`src/rtl/udp_gmii_rx.sv`:
```
// GMII receive front end: hunts preamble/SFD, writes frame body bytes to the RX FIFO, reports length/status.
// Optional FCS check enabled by defining UDP_GMII_RX_FCS_EN.
module udp_gmii_rx #(
    parameter logic [3:0] P_MINPRE = 4'd2,
    parameter logic [6:0] P_MAXLEN = 7'd127
) (
    input  logic       ARSTN,
    input  logic       TCLK,
    input  logic [7:0] RXD,
    input  logic       RXDV,
    input  logic       RXER,
    output logic [7:0] FIFO_WDAT,
    output logic       FIFO_WEN,
    input  logic       FIFO_FULL,
    output logic       RX_START,
    output logic       RX_END,
    output logic [6:0] RX_LEN,
    output logic       RX_ERR
);

    typedef enum logic [2:0] {ST_IDLE, ST_PREA, ST_BDY, ST_DROP, ST_DONE} state_t;

    state_t     state, state_n;
    logic [7:0] rxd_q;
    logic       dv_q, er_q;
    logic [7:0] b;
    logic [3:0] pre_cnt, pre_cnt_n;
    logic [6:0] byte_cnt, byte_cnt_n;
    logic       err_flag, err_flag_n;
    logic       body_flag, body_flag_n;
    logic       wen_n, start_n, end_n;
    logic       fcs_bad;

    // Transmitter swaps nibbles on the pins; undo it here.
    assign b = {rxd_q[3:0], rxd_q[7:4]};

`ifdef UDP_GMII_RX_FCS_EN
    logic [31:0] crc, crc_n;

    function automatic logic [31:0] crc_byte(input logic [31:0] c, input logic [7:0] d);
        logic [31:0] r;
        r = c ^ {24'h0, d};
        for (int unsigned i = 0; i < 8; i++)
            r = r[0] ? ((r >> 1) ^ 32'hEDB88320) : (r >> 1);
        return r;
    endfunction

    assign fcs_bad = (crc != 32'hDEBB20E3);
`else
    assign fcs_bad = 1'b0;
`endif

    always_ff @(posedge TCLK or negedge ARSTN) begin
        if (!ARSTN) begin
            rxd_q     <= '0;
            dv_q      <= 1'b0;
            er_q      <= 1'b0;
            state     <= ST_IDLE;
            pre_cnt   <= '0;
            byte_cnt  <= '0;
            err_flag  <= 1'b0;
            body_flag <= 1'b0;
            FIFO_WDAT <= '0;
            FIFO_WEN  <= 1'b0;
            RX_START  <= 1'b0;
            RX_END    <= 1'b0;
            RX_LEN    <= '0;
            RX_ERR    <= 1'b0;
`ifdef UDP_GMII_RX_FCS_EN
            crc       <= '1;
`endif
        end else begin
            rxd_q     <= RXD;
            dv_q      <= RXDV;
            er_q      <= RXER;
            state     <= state_n;
            pre_cnt   <= pre_cnt_n;
            byte_cnt  <= byte_cnt_n;
            err_flag  <= err_flag_n;
            body_flag <= body_flag_n;
            FIFO_WEN  <= wen_n;
            RX_START  <= start_n;
            RX_END    <= end_n;
            if (wen_n)
                FIFO_WDAT <= b;
            // Status is latched on entry to ST_DONE; no write happens on that transition.
            if (end_n) begin
                RX_LEN <= byte_cnt_n;
                RX_ERR <= err_flag_n | fcs_bad;
            end
`ifdef UDP_GMII_RX_FCS_EN
            crc       <= crc_n;
`endif
        end
    end

    always_comb begin
        state_n     = state;
        pre_cnt_n   = pre_cnt;
        byte_cnt_n  = byte_cnt;
        err_flag_n  = err_flag;
        body_flag_n = body_flag;
        wen_n       = 1'b0;
        start_n     = 1'b0;
`ifdef UDP_GMII_RX_FCS_EN
        crc_n       = crc;
`endif
        case (state)
            ST_IDLE: begin
                pre_cnt_n   = '0;
                byte_cnt_n  = '0;
                err_flag_n  = 1'b0;
                body_flag_n = 1'b0;
`ifdef UDP_GMII_RX_FCS_EN
                crc_n       = '1;
`endif
                if (dv_q) begin
                    if (b == 8'h55) begin
                        state_n   = ST_PREA;
                        pre_cnt_n = 4'd1;
                    end else begin
                        state_n = ST_DROP;
                    end
                end
            end
            ST_PREA: begin
                if (!dv_q || er_q)
                    state_n = ST_DROP;
                else if (b == 8'h55) begin
                    if (pre_cnt != 4'hF)
                        pre_cnt_n = pre_cnt + 4'd1;
                end else if (b == 8'hD5 && pre_cnt >= P_MINPRE)
                    state_n = ST_BDY;
                else
                    state_n = ST_DROP;
            end
            ST_BDY: begin
                // dv fall takes priority over a simultaneous FIFO_FULL.
                if (!dv_q)
                    state_n = ST_DONE;
                else if (er_q || FIFO_FULL || byte_cnt >= P_MAXLEN) begin
                    err_flag_n  = 1'b1;
                    body_flag_n = 1'b1;
                    state_n     = ST_DROP;
                end else begin
                    wen_n      = 1'b1;
                    start_n    = (byte_cnt == '0);
                    byte_cnt_n = byte_cnt + 7'd1;
`ifdef UDP_GMII_RX_FCS_EN
                    crc_n      = crc_byte(crc, b);
`endif
                end
            end
            ST_DROP: begin
                if (!dv_q)
                    state_n = body_flag ? ST_DONE : ST_IDLE;
            end
            ST_DONE: begin
                pre_cnt_n   = '0;
                byte_cnt_n  = '0;
                err_flag_n  = 1'b0;
                body_flag_n = 1'b0;
`ifdef UDP_GMII_RX_FCS_EN
                crc_n       = '1;
`endif
                state_n     = ST_IDLE;
            end
            default: state_n = ST_IDLE;
        endcase
        end_n = (state_n == ST_DONE);
    end

endmodule
```
`config.mk`:
```
export PLATFORM = ihp-sg13g2
export DESIGN_NAME = udp_gmii_rx
export DESIGN_NICKNAME = d
export VERILOG_FILES = /design/src/rtl/udp_gmii_rx.sv
export SDC_FILE = /design/constraint.sdc
export NUM_CORES = 1
export LEC_CHECK = 0
export BUFFER_PORTS_ARGS = -buffer_cell sg13g2_buf_2
export CORE_MARGIN = 20
export CORE_UTILIZATION = 45
export DETAILED_ROUTE_END_ITERATION = 6
export GPL_ROUTABILITY_DRIVEN = 0
export PLACE_DENSITY = 0.68
export SKIP_CTS_REPAIR_TIMING = 1
export SLEW_MARGIN = 15
export SYNTH_ARGS = -nofsm -noshare
export SYNTH_HDL_FRONTEND = slang
export SYNTH_SLANG_ARGS = --single-unit
```
`constraint.sdc`:
```
create_clock -name TCLK -period 1.55 [get_ports TCLK]
set_input_delay 0.0775 -clock TCLK [delete_from_list [all_inputs] [get_ports TCLK]]
set_output_delay 0.0775 -clock TCLK [all_outputs]
set_load 0.05 [all_outputs]
```
`ihp-sg13g2_excerpts/config.mk`:
```
# From ihp-sg13g2/config.mk (excerpt)
# The design's config.mk overrides what is set with ?=.
export DONT_USE_CELLS += \
sg13g2_lgcp_1 \
sg13g2_sighold \
sg13g2_slgcp_1 \
sg13g2_dfrbp_2
export MIN_ROUTING_LAYER    ?= Metal2
export MAX_ROUTING_LAYER    ?= Metal5
```
`ihp-sg13g2_excerpts/tech.lef`:
```
# From ihp-sg13g2/lef/sg13g2_tech.lef (excerpt)
LAYER Metal1
  TYPE ROUTING ;
  DIRECTION HORIZONTAL ;
  PITCH 0.42 ;
  WIDTH 0.16 ;
END Metal1
LAYER Metal2
  TYPE ROUTING ;
  DIRECTION VERTICAL ;
  PITCH 0.48 ;
  WIDTH 0.20 ;
END Metal2
LAYER Metal3
  TYPE ROUTING ;
  DIRECTION HORIZONTAL ;
  PITCH 0.42 ;
  WIDTH 0.20 ;
END Metal3
LAYER Metal4
  TYPE ROUTING ;
  DIRECTION VERTICAL ;
  PITCH 0.48 ;
  WIDTH 0.20 ;
END Metal4
LAYER Metal5
  TYPE ROUTING ;
  DIRECTION HORIZONTAL ;
  PITCH 0.42 ;
  WIDTH 0.20 ;
END Metal5
# From ihp-sg13g2/lef/sg13g2_stdcell.lef (excerpt)
SITE CoreSite
  CLASS CORE ;
  SIZE 0.48 BY 3.78 ;
END CoreSite
```
`ihp-sg13g2_excerpts/setRC.tcl`:
```
# From ihp-sg13g2/setRC.tcl (excerpt)
# Resistance in kohm and capacitance in pF, per um of wire. Final timing uses extracted values instead.
set_layer_rc -layer Metal2 -resistance 2.53519E-03 -capacitance 1.69121E-04
set_layer_rc -layer Metal3 -resistance 1.54329E-03 -capacitance 1.82832E-04
set_layer_rc -layer Metal4 -resistance 6.31424E-04 -capacitance 1.66454E-04
set_layer_rc -layer Metal5 -resistance 6.84051E-04 -capacitance 8.57431E-05
set_wire_rc -signal -resistance 2.07259E-03 -capacitance 1.73072E-04
set_wire_rc -clock -resistance 2.48603E-03 -capacitance 1.44812E-04
```
`ihp-sg13g2_excerpts/cells.lib`:
```
/* An excerpt, not the whole library; the values are those that the flow read. Cells: for some kinds
   of gate, the type with the most total area after synthesis of run 1. It also covers part of the
   worst setup path after synthesis of run 1. Delay tables are given for some arcs of that path.
   Further tables are examples, with their first few index points only. Everything else is left out.
   */
/* ihp-sg13g2/lib/sg13g2_stdcell_typ_1p20V_25C.lib */
library (sg13g2_stdcell_typ_1p20V_25C) {
  delay_model : table_lookup;
  capacitive_load_unit (1,pf);
  leakage_power_unit : "1pW";
  time_unit : "1ns";
  voltage_unit : "1V";
  nom_temperature : 25;
  nom_voltage : 1.2;
  operating_conditions (sg13g2_stdcell_typ_1p20V_25C) {
    process : 1;
    temperature : 25;
    voltage : 1.2;
  }
  power_lut_template (POWER_7x7ds1) {
    variable_1 : input_transition_time;
    variable_2 : total_output_net_capacitance;
  }
  lu_table_template (TIMING_DELAY_7x7ds1) {
    variable_1 : input_net_transition;
    variable_2 : total_output_net_capacitance;
  }
  power_lut_template (passive_POWER_7x1ds1) {
    variable_1 : input_transition_time;
  }
  cell (sg13g2_and3_1) {
    area : 12.7008;
    pin (X) {
      direction : "output";
      function : "(A*B*C)";
      timing () {
        related_pin : "C";
        timing_sense : positive_unate;
        timing_type : combinational;
        cell_rise (TIMING_DELAY_7x7ds1) {
          index_1 ("0.0186, 0.0966, 0.174, 0.3294, 0.6408, 1.263, 2.5074");
          index_2 ("0.001, 0.0234, 0.039, 0.0648, 0.108, 0.18, 0.3");
          values ( \
            "0.102966, 0.178324, 0.22243, 0.294124, 0.413739, 0.612853, 0.944214", \
            "0.132, 0.208011, 0.252019, 0.323793, 0.443281, 0.642261, 0.973695", \
            "0.152779, 0.230248, 0.274508, 0.346346, 0.466001, 0.665074, 0.997022", \
            "0.18448, 0.264937, 0.309197, 0.381143, 0.500783, 0.699853, 1.03113", \
            "0.230182, 0.31692, 0.361601, 0.433694, 0.553215, 0.752401, 1.08406", \
            "0.288852, 0.39, 0.4359, 0.508476, 0.62829, 0.827051, 1.15799", \
            "0.366046, 0.489932, 0.541633, 0.617824, 0.73948, 0.938305, 1.27002" \
          );
        }
      }
    }
    pin (A) {
      direction : "input";
      capacitance : 0.00253572;
    }
    pin (B) {
      direction : "input";
      capacitance : 0.00251441;
    }
    pin (C) {
      direction : "input";
      capacitance : 0.00252248;
    }
  }
  cell (sg13g2_dfrbpq_1) {
    area : 48.9888;
    cell_leakage_power : 510.516;
    pin (Q) {
      direction : "output";
      function : "IQ";
    }
    pin (CLK) {
      direction : "input";
      capacitance : 0.00276968;
      internal_power () {
        rise_power (passive_POWER_7x1ds1) {
          index_1 ("0.0186, 0.0966");
          values ( \
            "0.0110468, 0.0106605" \
          );
        }
      }
    }
    pin (D) {
      direction : "input";
      capacitance : 0.00141962;
    }
    pin (RESET_B) {
      direction : "input";
      capacitance : 0.00508666;
    }
    ff (IQ,IQN) {
      clear : "RESET_B'";
      clocked_on : "CLK";
      next_state : "D";
    }
  }
  cell (sg13g2_mux2_1) {
    area : 18.144;
    cell_leakage_power : 246.339;
    pin (X) {
      direction : "output";
      function : "(!S*A0)+(S*A1)";
      internal_power () {
        related_pin : "S";
        rise_power (POWER_7x7ds1) {
          index_1 ("0.0186, 0.0966");
          index_2 ("0.001, 0.0234, 0.039");
          values ( \
            "0.00907677, 0.00945737, 0.00948487", \
            "0.00898543, 0.00934673, 0.00940513" \
          );
        }
      }
    }
    pin (A0) {
      direction : "input";
      capacitance : 0.00278055;
    }
    pin (A1) {
      direction : "input";
      capacitance : 0.00288461;
    }
    pin (S) {
      direction : "input";
      capacitance : 0.00505031;
    }
  }
  cell (sg13g2_nor2_1) {
    area : 7.2576;
    cell_leakage_power : 82.9235;
    pin (Y) {
      direction : "output";
      function : "!(A+B)";
    }
    pin (A) {
      direction : "input";
      capacitance : 0.00304068;
    }
    pin (B) {
      direction : "input";
      capacitance : 0.00291906;
    }
  }
  cell (sg13g2_nor2b_2) {
    area : 12.7008;
    pin (Y) {
      direction : "output";
      function : "!(A+!B_N)";
      timing () {
        related_pin : "B_N";
        timing_sense : positive_unate;
        timing_type : combinational;
        cell_rise (TIMING_DELAY_7x7ds1) {
          index_1 ("0.0186, 0.0966, 0.174, 0.3294, 0.6408, 1.263, 2.5074");
          index_2 ("0.001, 0.0468, 0.078, 0.1296, 0.216, 0.36, 0.6");
          values ( \
            "0.0785573, 0.213982, 0.30378, 0.452294, 0.700361, 1.11411, 1.80351", \
            "0.116584, 0.252127, 0.34221, 0.490906, 0.739416, 1.15316, 1.84362", \
            "0.14183, 0.278166, 0.368214, 0.51686, 0.765546, 1.17908, 1.86885", \
            "0.178896, 0.316831, 0.406917, 0.555457, 0.803968, 1.21797, 1.90772", \
            "0.230183, 0.372619, 0.462722, 0.611102, 0.859727, 1.27363, 1.96328", \
            "0.299348, 0.451771, 0.541562, 0.690273, 0.938432, 1.35275, 2.04218", \
            "0.39223, 0.563752, 0.653312, 0.801278, 1.05065, 1.46385, 2.15312" \
          );
        }
      }
    }
    pin (A) {
      direction : "input";
      capacitance : 0.00567165;
    }
    pin (B_N) {
      direction : "input";
      capacitance : 0.00268047;
    }
  }
  cell (sg13g2_o21ai_1) {
    area : 9.072;
    cell_leakage_power : 126.64;
    pin (Y) {
      direction : "output";
      function : "!((A1+A2)*B1)";
    }
    pin (A1) {
      direction : "input";
      capacitance : 0.00337155;
    }
    pin (A2) {
      direction : "input";
      capacitance : 0.0033406;
    }
    pin (B1) {
      direction : "input";
      capacitance : 0.00320963;
    }
  }
}
```
## Word-level counts from Yosys, hierarchy flattened

Index checks and enable logic that the tools add are counted.

- Bits in registers: 45
- Output and inout bits: 19
- Word-level logic and storage cells: 74

- Add/sub/neg operators: 2
- $lt $le $gt $ge: 2
- Eq/ne operators: 13
- Muxes and demuxes: 31
- Reduce and logical (&&, ||, !) cells: 12

Operators by type and width:

| kind | count |
|---|---|
| 2-to-1 mux 3 bit | 7 |
| 2-to-1 mux 7 bit | 2 |
| one-hot mux 7 bit (2 select lines) | 1 |
| 2-to-1 mux 1 bit | 13 |
| 2-to-1 mux 4 bit | 3 |
| one-hot mux 3 bit (4 select lines) | 1 |
| one-hot mux 4 bit (3 select lines) | 1 |
| != test 2 bit (second input constant) | 5 |
| == test 8 x 7 -> 1 bit (second input constant) | 1 |
| == test 8 bit (second input constant) | 1 |
| adder 7 x 1 -> 7 bit (second input constant) | 1 |
| >= comparator 7 bit (second input constant) | 1 |
| zero test 7 bit | 1 |
| == test 3 x 2 -> 1 bit (second input constant) | 2 |
| == test 3 bit (second input constant) | 2 |
| adder 4 x 1 -> 4 bit (second input constant) | 1 |
| >= comparator 4 x 2 -> 1 bit (second input constant) | 1 |
| != test 4 bit (second input constant) | 1 |
| one-hot mux 1 bit (2 select lines) | 2 |
| AND reduction 4 bit | 1 |
| == test 3 x 1 -> 1 bit (second input constant) | 1 |
| zero test 3 bit | 1 |
| logical OR 1 bit | 3 |
| AND reduction 3 bit | 1 |
| 6 further kinds | 6 |

## Logic depth before layout (Yosys ltp)

Gate-level depths: netlist of run 1.

- Word-level depth: 7
- Gate-level depth with buffers: 6
- Gate-level depth less buffers: 5

## Least setup slack after synthesis of run 1

No wires, ideal clock.

- Path kind: reg2reg
- Start point: reg RX_END (netlist name)
- End point: reg byte_cnt[2]
- Setup time: 122 ps
- Arrival: 1085 ps
- Required time: 1428 ps
- Setup slack: 343 ps
- Cell stages (with the launch flop): 6
- Buffers on the path: 0
- Clock period less this slack: 1207 ps
- Cells stage by stage: dfrbpq_1 nand2b_2 nor3_2 nor2b_2 and3_1 mux2_1

RTL lines:

| what | line | source |
|---|---|---|
| end signal, assigned | 78 | `byte_cnt <= byte_cnt_n;` |
| end, declared | 28 | `logic [6:0] byte_cnt, byte_cnt_n;` |

## Final worst setup path of run 1

- Start point: reg state[0]
- End point: reg FIFO_WDAT[1]

- Cells in the longest elaborated chain, start to end: 2

RTL lines:

| what | line | source |
|---|---|---|
| start, declared | 23 | `state_t state, state_n;` |
| start signal, assigned | 76 | `state <= state_n;` |
| == test 3 x 2 -> 1 bit | 108 | `case (state)` |
| 2-to-1 mux 1 bit | 108 |  |
| end signal, assigned | 63 | `FIFO_WDAT <= '0;` |
| end signal, assigned | 85 | `FIFO_WDAT <= b;` |
| end, declared | 12 | `output logic [7:0] FIFO_WDAT,` |

No other way between the ends.
A chain may end at the register's enable or synchronous reset.

## The excerpt's cells in the synthesized netlist of run 1

Instances and area:

| library cell | count | total area (µm²) |
|---|---|---|
| dfrbpq_1 | 44 | 2155.5 |
| mux2_1 | 13 | 235.9 |
| o21ai_1 | 14 | 127.0 |
| nor2_1 | 15 | 108.9 |
| and3_1 | 2 | 25.4 |
| nor2b_2 | 1 | 12.7 |
| types not in the excerpt (23) | 71 | 711.2 |
| all cells | 160 | 3376.6 |

## Cell delays on the worst setup path before layout of run 1

No wires, ideal clock.

- Path kind: reg2reg
- Launch clock arrival: 0.0000 ns

Arc by arc:

| library cell | timing arc | transitions | slew at the input (ns) | fanout | output load (pF) | cell delay (ns) | arrival at the output (ns) |
|---|---|---|---|---|---|---|---|
| dfrbpq_1 | CLK -> Q | rise -> fall | 0.0000 | 6 | 0.0636 | 0.2891 | 0.2891 |
| nand2b_2 | A_N -> Y | fall -> fall | 0.1983 | 6 | 0.0244 | 0.2086 | 0.4976 |
| nor3_2 | A -> Y | fall -> rise | 0.0880 | 3 | 0.0084 | 0.1253 | 0.6230 |
| nor2b_2 | B_N -> Y | rise -> rise | 0.0930 | 4 | 0.0186 | 0.1670 | 0.7900 |
| and3_1 | C -> X | rise -> rise | 0.0960 | 1 | 0.0051 | 0.1457 | 0.9357 |
| mux2_1 | S -> X | rise -> fall | 0.0410 | 1 | 0.0014 | 0.1494 | 1.0851 |

- Arrival: 1.0851 ns
- Required time: 1.4282 ns
- Setup slack: 0.3430 ns

==> results.toml, run 1 <==
[outcome]
outcome = "finished clean"

[critical_path]
worst_path_required_ps = 1660
reg2reg_setup_slack_ps = 260
arrival_ps = 1400
worstSetupEndpointType = "flip-flop"
setup.worst_path.start_class = "flip-flop"
timing.reg2reg.worst_path_depth = 5
worstSetupPathType = "reg2reg"
crit_fanout = 8

[synthesis]
post_synth_instance_area_um2 = 3380
synth_commonest_cells = "44 x dfrbpq_1, 15 x nor2_1, 14 x o21ai_1"
synth.most_common_cell = "dfrbpq_1"
yosys.cell_types.count = 29
ys_warn_count = 1
ys_ff_latch = 44
portion_of_the_post_synthesis_area_used_by_sequential_elements_pct = 63.8
syn_nets = 173
synth_top_cell_by_area = "dfrbpq_1"
synthesis.instances = 160
synth_top_area_share_pct = 63.8
dominantRegCellSynth = "dfrbpq_1"
syn_area_per_cell_um2 = 21.1
netlist_top_cells_area = "dfrbpq_1 64%, mux2_1 7.0%, o21ai_1 3.8%"

[final_layout]
diodes = 0
final_core_utilization_pct = 55.6
fraction_of_layout_instances_using_a_drive_strength_above_1_pct = 22.8
area_growth_syn_to_layout_pct = 18.3
layout.nets = 230

[power_and_ir_drop]
totalPowerFinal_mw = 3.18
share_of_total_power_in_the_clock_network_pct = 14.5
max-vdd-ir-drop_mv = 5.54
leakage_nw = 222
cellPowerDensity_nw_per_um2 = 795
power.share.sequential_pct = 60.8
share_comb_of_total_power_pct = 24.7
netSwitchingPower_uw = 844
p_int_mw = 2.33
share_of_total_power_consumed_by_net_switching_pct = 26.6

[min_path]
hold_class = "in2async"

[clock_tree]
root_cell_of_the_clock_tree = "buf_4"
ctsHtreeMaxLevel = 3
cts_inserted_buffers = 9
clock_tree_from_tritoncts = "done"
cts.reportedPaths.clkPinSlew_ps = 40
cts_max_path_buffers = 2
worstSkewPairLatency_ps = 230
cts_sinks = 44

[timing]
timing_hold_violations_final = 0
fin_tns_setup_ps = 0
post-route-period-util_pct = 83.0
final.setup_skew_ps = 4.42
rsz0062_at_grt = "no"
drv_fanout = 0
final_max_slew_viol_count = 0
timing.slew.headroom_pct = 85.0
min_period_ps = 1290
setup_violations = 0
worst_slew_pin_slew_ps = 377
max_freq_mhz = 777

[global_route]
global_routing_usage_summed_across_all_routing_layers_pct = 4.98
grt_overflow = 0
grt_max_degree = 9
global_route_wire_length_before_repair_mm = 8.45
number_of_antenna_violations_at_the_first_check_in_global_routing = 0
vias_in_the_first_global_route = 1332

[die]
rows = 22
floorplan.die.height_um = 127
core_area_um2 = 7190
ioPinCount = 32
die_w_um = 127
design.die.area_um2 = 16000
nWellTaps = 0
initial_core_utilization_pct = 47.0

[placement]
portBuffers = 31
dp.final_hpwl_mm = 4.20

[drt]
drtPass1Iterations = 4
route.detailed.wl_per_inst_um = 24.7
postRouteAntennaNets = 0
dr.first_iter.drc_count = 37
vias = 1330
remaining_drc_errors = 0
routed_wirelength_mm = 5.40
drt-vias-per-instance = 6.07

[flow_run]
max-cap-violations = 0
==> layout make-up <==
| cell class | instances | area (um^2) |
|---|---|---|
| clock buffers | 9 | 131 |
| multi-input cells | 105 | 1140 |
| repair buffers | 49 | 504 |
| fillers | 387 | 3190 |
| flip-flops and latches | 44 | 2160 |
| inverters | 8 | 43.5 |
| clock inverters | 4 | 21.8 |
==> power by group through the flow <==
stage / Combinational [mW] / Sequential [mW] / Clock (mW)
CTS: 0.781 / 1.94 / 0.474
floorplan: 0.309 / 2.18 / 0
global placement: 0.766 / 1.95 / 0
detailed placement: 0.782 / 1.95 / 0
finish: 0.785 / 1.93 / 0.460
global route: 0.849 / 1.96 / 0.504
==> per-layer routing <==
layer / share of wire [%] / routed length (um) / track usage (%) / vias up
Metal1: - / - / - / 709
Metal2: 52 / 2790 / 12.2 / 584
Metal4: 2.7 / 147 / 0 / 0
Metal5: 0 / 0 / 0 / -
Metal3: 46 / 2460 / 8.21 / 37
==> path summary, 6_finish.rpt <==
path                            from            to
max                         state[0]  FIFO_WDAT[1]
min                            ARSTN  FIFO_WDAT[5]
max reg2reg                 state[0]  FIFO_WDAT[1]
min reg2reg                RX_LEN[6]     RX_LEN[6]
max in group asynchronous      ARSTN      rxd_q[5]
min in group TCLK          FIFO_FULL      RX_START
==> flip-flops by register name, indices dropped and copies added, names as in the netlist <==
signal     flops
RX_LEN         7
FIFO_WDAT      8
dv_q           1
RX_END         1
byte_cnt       7
pre_cnt        4
body_flag      1
er_q           1
FIFO_WEN       1
state          2
RX_START       1
rxd_q          8
err_flag       1
RX_ERR         1
==> cell families (layout without fill, tap and decap cells) <==
group / Yosys count / after routing / synth area share [%]
AND/OR/NAND/NOR: 65 / 65 / 18.6
flip-flops: 44 / 44 / 63.8
AO/OA/AOI/OAI: 26 / 26 / 7.52
multiplexers: 14 / 14 / 7.58
buffers and inverters: 11 / 70 / 2.42
==> metrics by stage <==
stage          std cells  setup slack (ps)  hold WS (ps)  area, um^2
6_report             219               263          86.6        4000
5_1_grt              219               154          74.6        4000
4_1_cts              209               241         -78.7        3830
3_5_place_dp         196               261           169        3680
3_3_place_gp         196               308           169        3680
2_1_floorplan        160               343           110        3380
==> layout by cell type (no fill, tap or decap) <==
| cell | Yosys | routed |
|---|---|---|
| a21o_1 | 3 | 3 |
| a21oi_1 | 7 | 7 |
| a21oi_2 | 1 | 1 |
| a22oi_1 | 1 | 1 |
| and2_1 | 1 | 1 |
| and3_1 | 2 | 2 |
| buf_1 | 2 | 7 |
| buf_2 | 0 | 32 |
| buf_4 | 0 | 9 |
| dfrbpq_1 | 44 | 44 |
| dlygate4sd3_1 | 0 | 10 |
| inv_1 | 8 | 12 |
| mux2_1 | 13 | 13 |
| mux2_2 | 1 | 1 |
| nand2_1 | 11 | 11 |
| nand2b_1 | 3 | 3 |
| nand2b_2 | 2 | 2 |
| nand3_1 | 8 | 8 |
| nand3b_1 | 2 | 2 |
| nand4_1 | 3 | 3 |
| nor2_1 | 15 | 15 |
| nor2b_1 | 1 | 1 |
| nor2b_2 | 1 | 1 |
| nor3_1 | 2 | 2 |
| nor3_2 | 1 | 1 |
| nor4_1 | 2 | 2 |
| nor4_2 | 2 | 2 |
| o21ai_1 | 14 | 14 |
| or2_1 | 4 | 4 |
| or2_2 | 1 | 1 |
| or3_1 | 4 | 4 |
==> critical path, cell delays in order (launching register included) <==
cell	delay [ps]
dfrbpq_1	240
nand2b_2	170
nor3_2	140
nor2b_2	200
buf_1	220
mux2_1	210
Power figures use the tool's default switching activity.
==> inputs of run 2 (changes only) <==
--- a/config.mk
+++ b/config.mk
@@ -5,6 +5,7 @@
 export SDC_FILE = /design/constraint.sdc
 export NUM_CORES = 1
 export LEC_CHECK = 0
+export ABC_AREA = 1
 export BUFFER_PORTS_ARGS = -buffer_cell sg13g2_buf_2
 export CORE_MARGIN = 20
 export CORE_UTILIZATION = 45
==> constraint.sdc (replaced) <==
create_clock -name TCLK -period 1.2 [get_ports TCLK]
set_input_delay 0.06 -clock TCLK [delete_from_list [all_inputs] [get_ports TCLK]]
set_output_delay 0.06 -clock TCLK [all_outputs]
set_load 0.05 [all_outputs]
==> run 2 against run 1 <==
Sequential cell count stayed put. Largest cell class unchanged. Sequential power is 28% higher. Clock power is 32% higher. Clock skew is 0.57 ps lower. Critical path depth is 3 higher. Sequential share of layout area is 1.7 points lower. Core utilization is 1.5 points higher. Highest routed layer unchanged. Register-to-register slack worse by 230 ps.
==> results.toml, run 2 <==
[drt]
drtPass1Iterations = 4
routed_wirelength_mm = 5.57
postRouteAntennaNets = 0
drt-vias-per-instance = 5.52
remaining_drc_errors = 0
vias = 1425
top_layer_used = "Metal4"
route.detailed.wl_per_inst_um = 21.6
detailroute.wirelength.metal3_mm = 2.42
wl_metal4_um = 69
dr.first_iter.drc_count = 70
metal2_length_mm = 3.09

[synthesis]
synthesis.instances = 189
syn_area_per_cell_um2 = 18.0
syn_nets = 202
ys_warn_count = 1
synth.most_common_cell = "dfrbpq_1"
portion_of_the_post_synthesis_area_used_by_sequential_elements_pct = 63.2
post_synth_instance_area_um2 = 3410
synth_top_cell_by_area = "dfrbpq_1"
synth_top_area_share_pct = 63.2
netlist_top_cells_area = "dfrbpq_1 63%, nand2_1 8.9%, nand3_1 3.7%"
ys_ff_latch = 44
yosys.cell_types.count = 25
synth_commonest_cells = "44 x dfrbpq_1, 42 x nand2_1, 19 x inv_1"
dominantRegCellSynth = "dfrbpq_1"

[die]
die_w_um = 127
rows = 22
initial_core_utilization_pct = 47.2
design.die.area_um2 = 16100
nWellTaps = 0
floorplan.die.height_um = 127
core_area_um2 = 7220
ioPinCount = 32

[flow_run]
max-cap-violations = 0

[clock_tree]
cts_max_path_buffers = 2
ctsHtreeMaxLevel = 3
clock_tree_from_tritoncts = "done"
worstSkewPairLatency_ps = 230
cts.reportedPaths.clkPinSlew_ps = 50
root_cell_of_the_clock_tree = "buf_4"
cts_inserted_buffers = 9
cts_sinks = 44

[critical_path]
path_cells = "inv_1, nor2_2, nand2_2, nor2b_2, nand2_2, buf_4, buf_1, o21ai_1"
slowest_delay_ps = 220
arrival_ps = 1270
slowest_stage = "dfrbpq_1"
worst_path_required_ps = 1300
reg2reg_setup_slack_ps = 40
setup.worst_path.start_class = "flip-flop"
crit-reg2reg-launch = "dv_q"
setup.worst_path.start = "dv_q"
critPathTopFamily = "simple AND/OR/NAND/NOR gates"
worstSetupPathType = "reg2reg"
worst_path_most_repeated_cell = "nand2_2"
crit_fanout = 8
critPathBufInv = 3
worstSetupEndpointType = "flip-flop"

[global_route]
vias_in_the_first_global_route = 1452
grt_max_degree = 9
global_routing_usage_summed_across_all_routing_layers_pct = 4.89
global_route_wire_length_before_repair_mm = 8.58
number_of_antenna_violations_at_the_first_check_in_global_routing = 0
grt_overflow = 0

[timing]
fin_tns_setup_ps = 0
post-route-period-util_pct = 96.8
worst_slew_pin_slew_ps = 280
setup_violations = 0
timing_hold_violations_final = 0
drv_fanout = 0
timing.slew.headroom_pct = 88.9
final_worst_setup_slack_ps = 37.9
min_period_ps = 1160
rsz0062_at_grt = "yes"
fin_hold_ws_ps = 65.3
max_freq_mhz = 860
final.setup_skew_ps = 3.85
final_max_slew_viol_count = 0

[power_and_ir_drop]
max-vdd-ir-drop_mv = 8.09
cellPowerDensity_nw_per_um2 = 992
leakage_nw = 215
totalPowerFinal_mw = 4.09

[placement]
dp.final_hpwl_mm = 4.09
portBuffers = 31
post-place-ws_ps = 48.7

[outcome]
outcome = "finished clean"

[final_layout]
diodes = 0
largest_registers = "FIFO_WDAT (8), rxd_q (8)"
area_growth_syn_to_layout_pct = 21.0
layout.nets = 269
layout_common_cells = "44 x dfrbpq_1, 41 x nand2_1, 33 x buf_2"
commonest_non_fill_non_tap_cell_in_the_layout = "dfrbpq_1"
fraction_of_layout_instances_using_a_drive_strength_above_1_pct = 21.3

[min_path]
hold_class = "in2async"
[run 2: changes by cell type after synthesis, moves of 3 or more]
cell | previous run | this run
or3_1 | 4 | 0
nand2_2 | 0 | 3
nor2b_1 | 1 | 4
inv_1 | 8 | 19
or2_1 | 4 | 0
o21ai_1 | 14 | 11
mux2_1 | 13 | 2
nor2_1 | 15 | 11
and2_1 | 1 | 4
nand2_1 | 11 | 42
nand3_1 | 8 | 14
[run 2: cells by family (layout without fill, tap and decap cells)]
kind of cell    Yosys count  count (layout)  synth area share [%]
compound gates           21              21                  5.80
buf+inv                  22              91                  4.15
simple gates             96              96                  23.6
mux                       5               5                  2.82
xor+xnor                  1               1                 0.426
flops                    44              44                  63.2
[run 2: through the flow]
step	cell area [um^2]	cells	utilization, %
3_5_place_dp	3780	234	52.4
2_1_floorplan	3410	189	-
6_report	4120	258	57.1
3_3_place_gp	3780	234	52.4
4_1_cts	3940	247	54.5
5_1_grt	4120	258	57.1
[run 2: cell type report]
| type | count | area [um^2] |
|---|---|---|
| fillers | 399 | 3100 |
| flip-flops and latches | 44 | 2160 |
| multi-input cells | 123 | 1130 |
| repair buffers | 58 | 579 |
| clock buffers | 9 | 131 |
| inverters | 20 | 111 |
| clock inverters | 4 | 21.8 |
[run 2: worst paths after layout]
path / to / cells after the start
setup reg to reg: FIFO_WDAT[5] / 8
setup / recovery: FIFO_WDAT[5] / 8
max in group asynchronous: FIFO_WDAT[7] / 3
min in group TCLK: RX_START / 4
hold reg to reg: FIFO_WDAT[1] / 2
hold / removal: byte_cnt[3] / 1
[run 2: per-layer routing]
layer / global-route usage [%] / vias to the layer above
Metal2: 12.3 / 620
Metal4: 0 / 0
Metal5: 0 / -
Metal1: - / 788
Metal3: 7.78 / 17
[run 2: power by group]
part	switching (mW)	internal [mW]	total, mW
combinational	0.667	0.345	1.01
sequential	0.109	2.36	2.47
clock	0.319	0.285	0.605
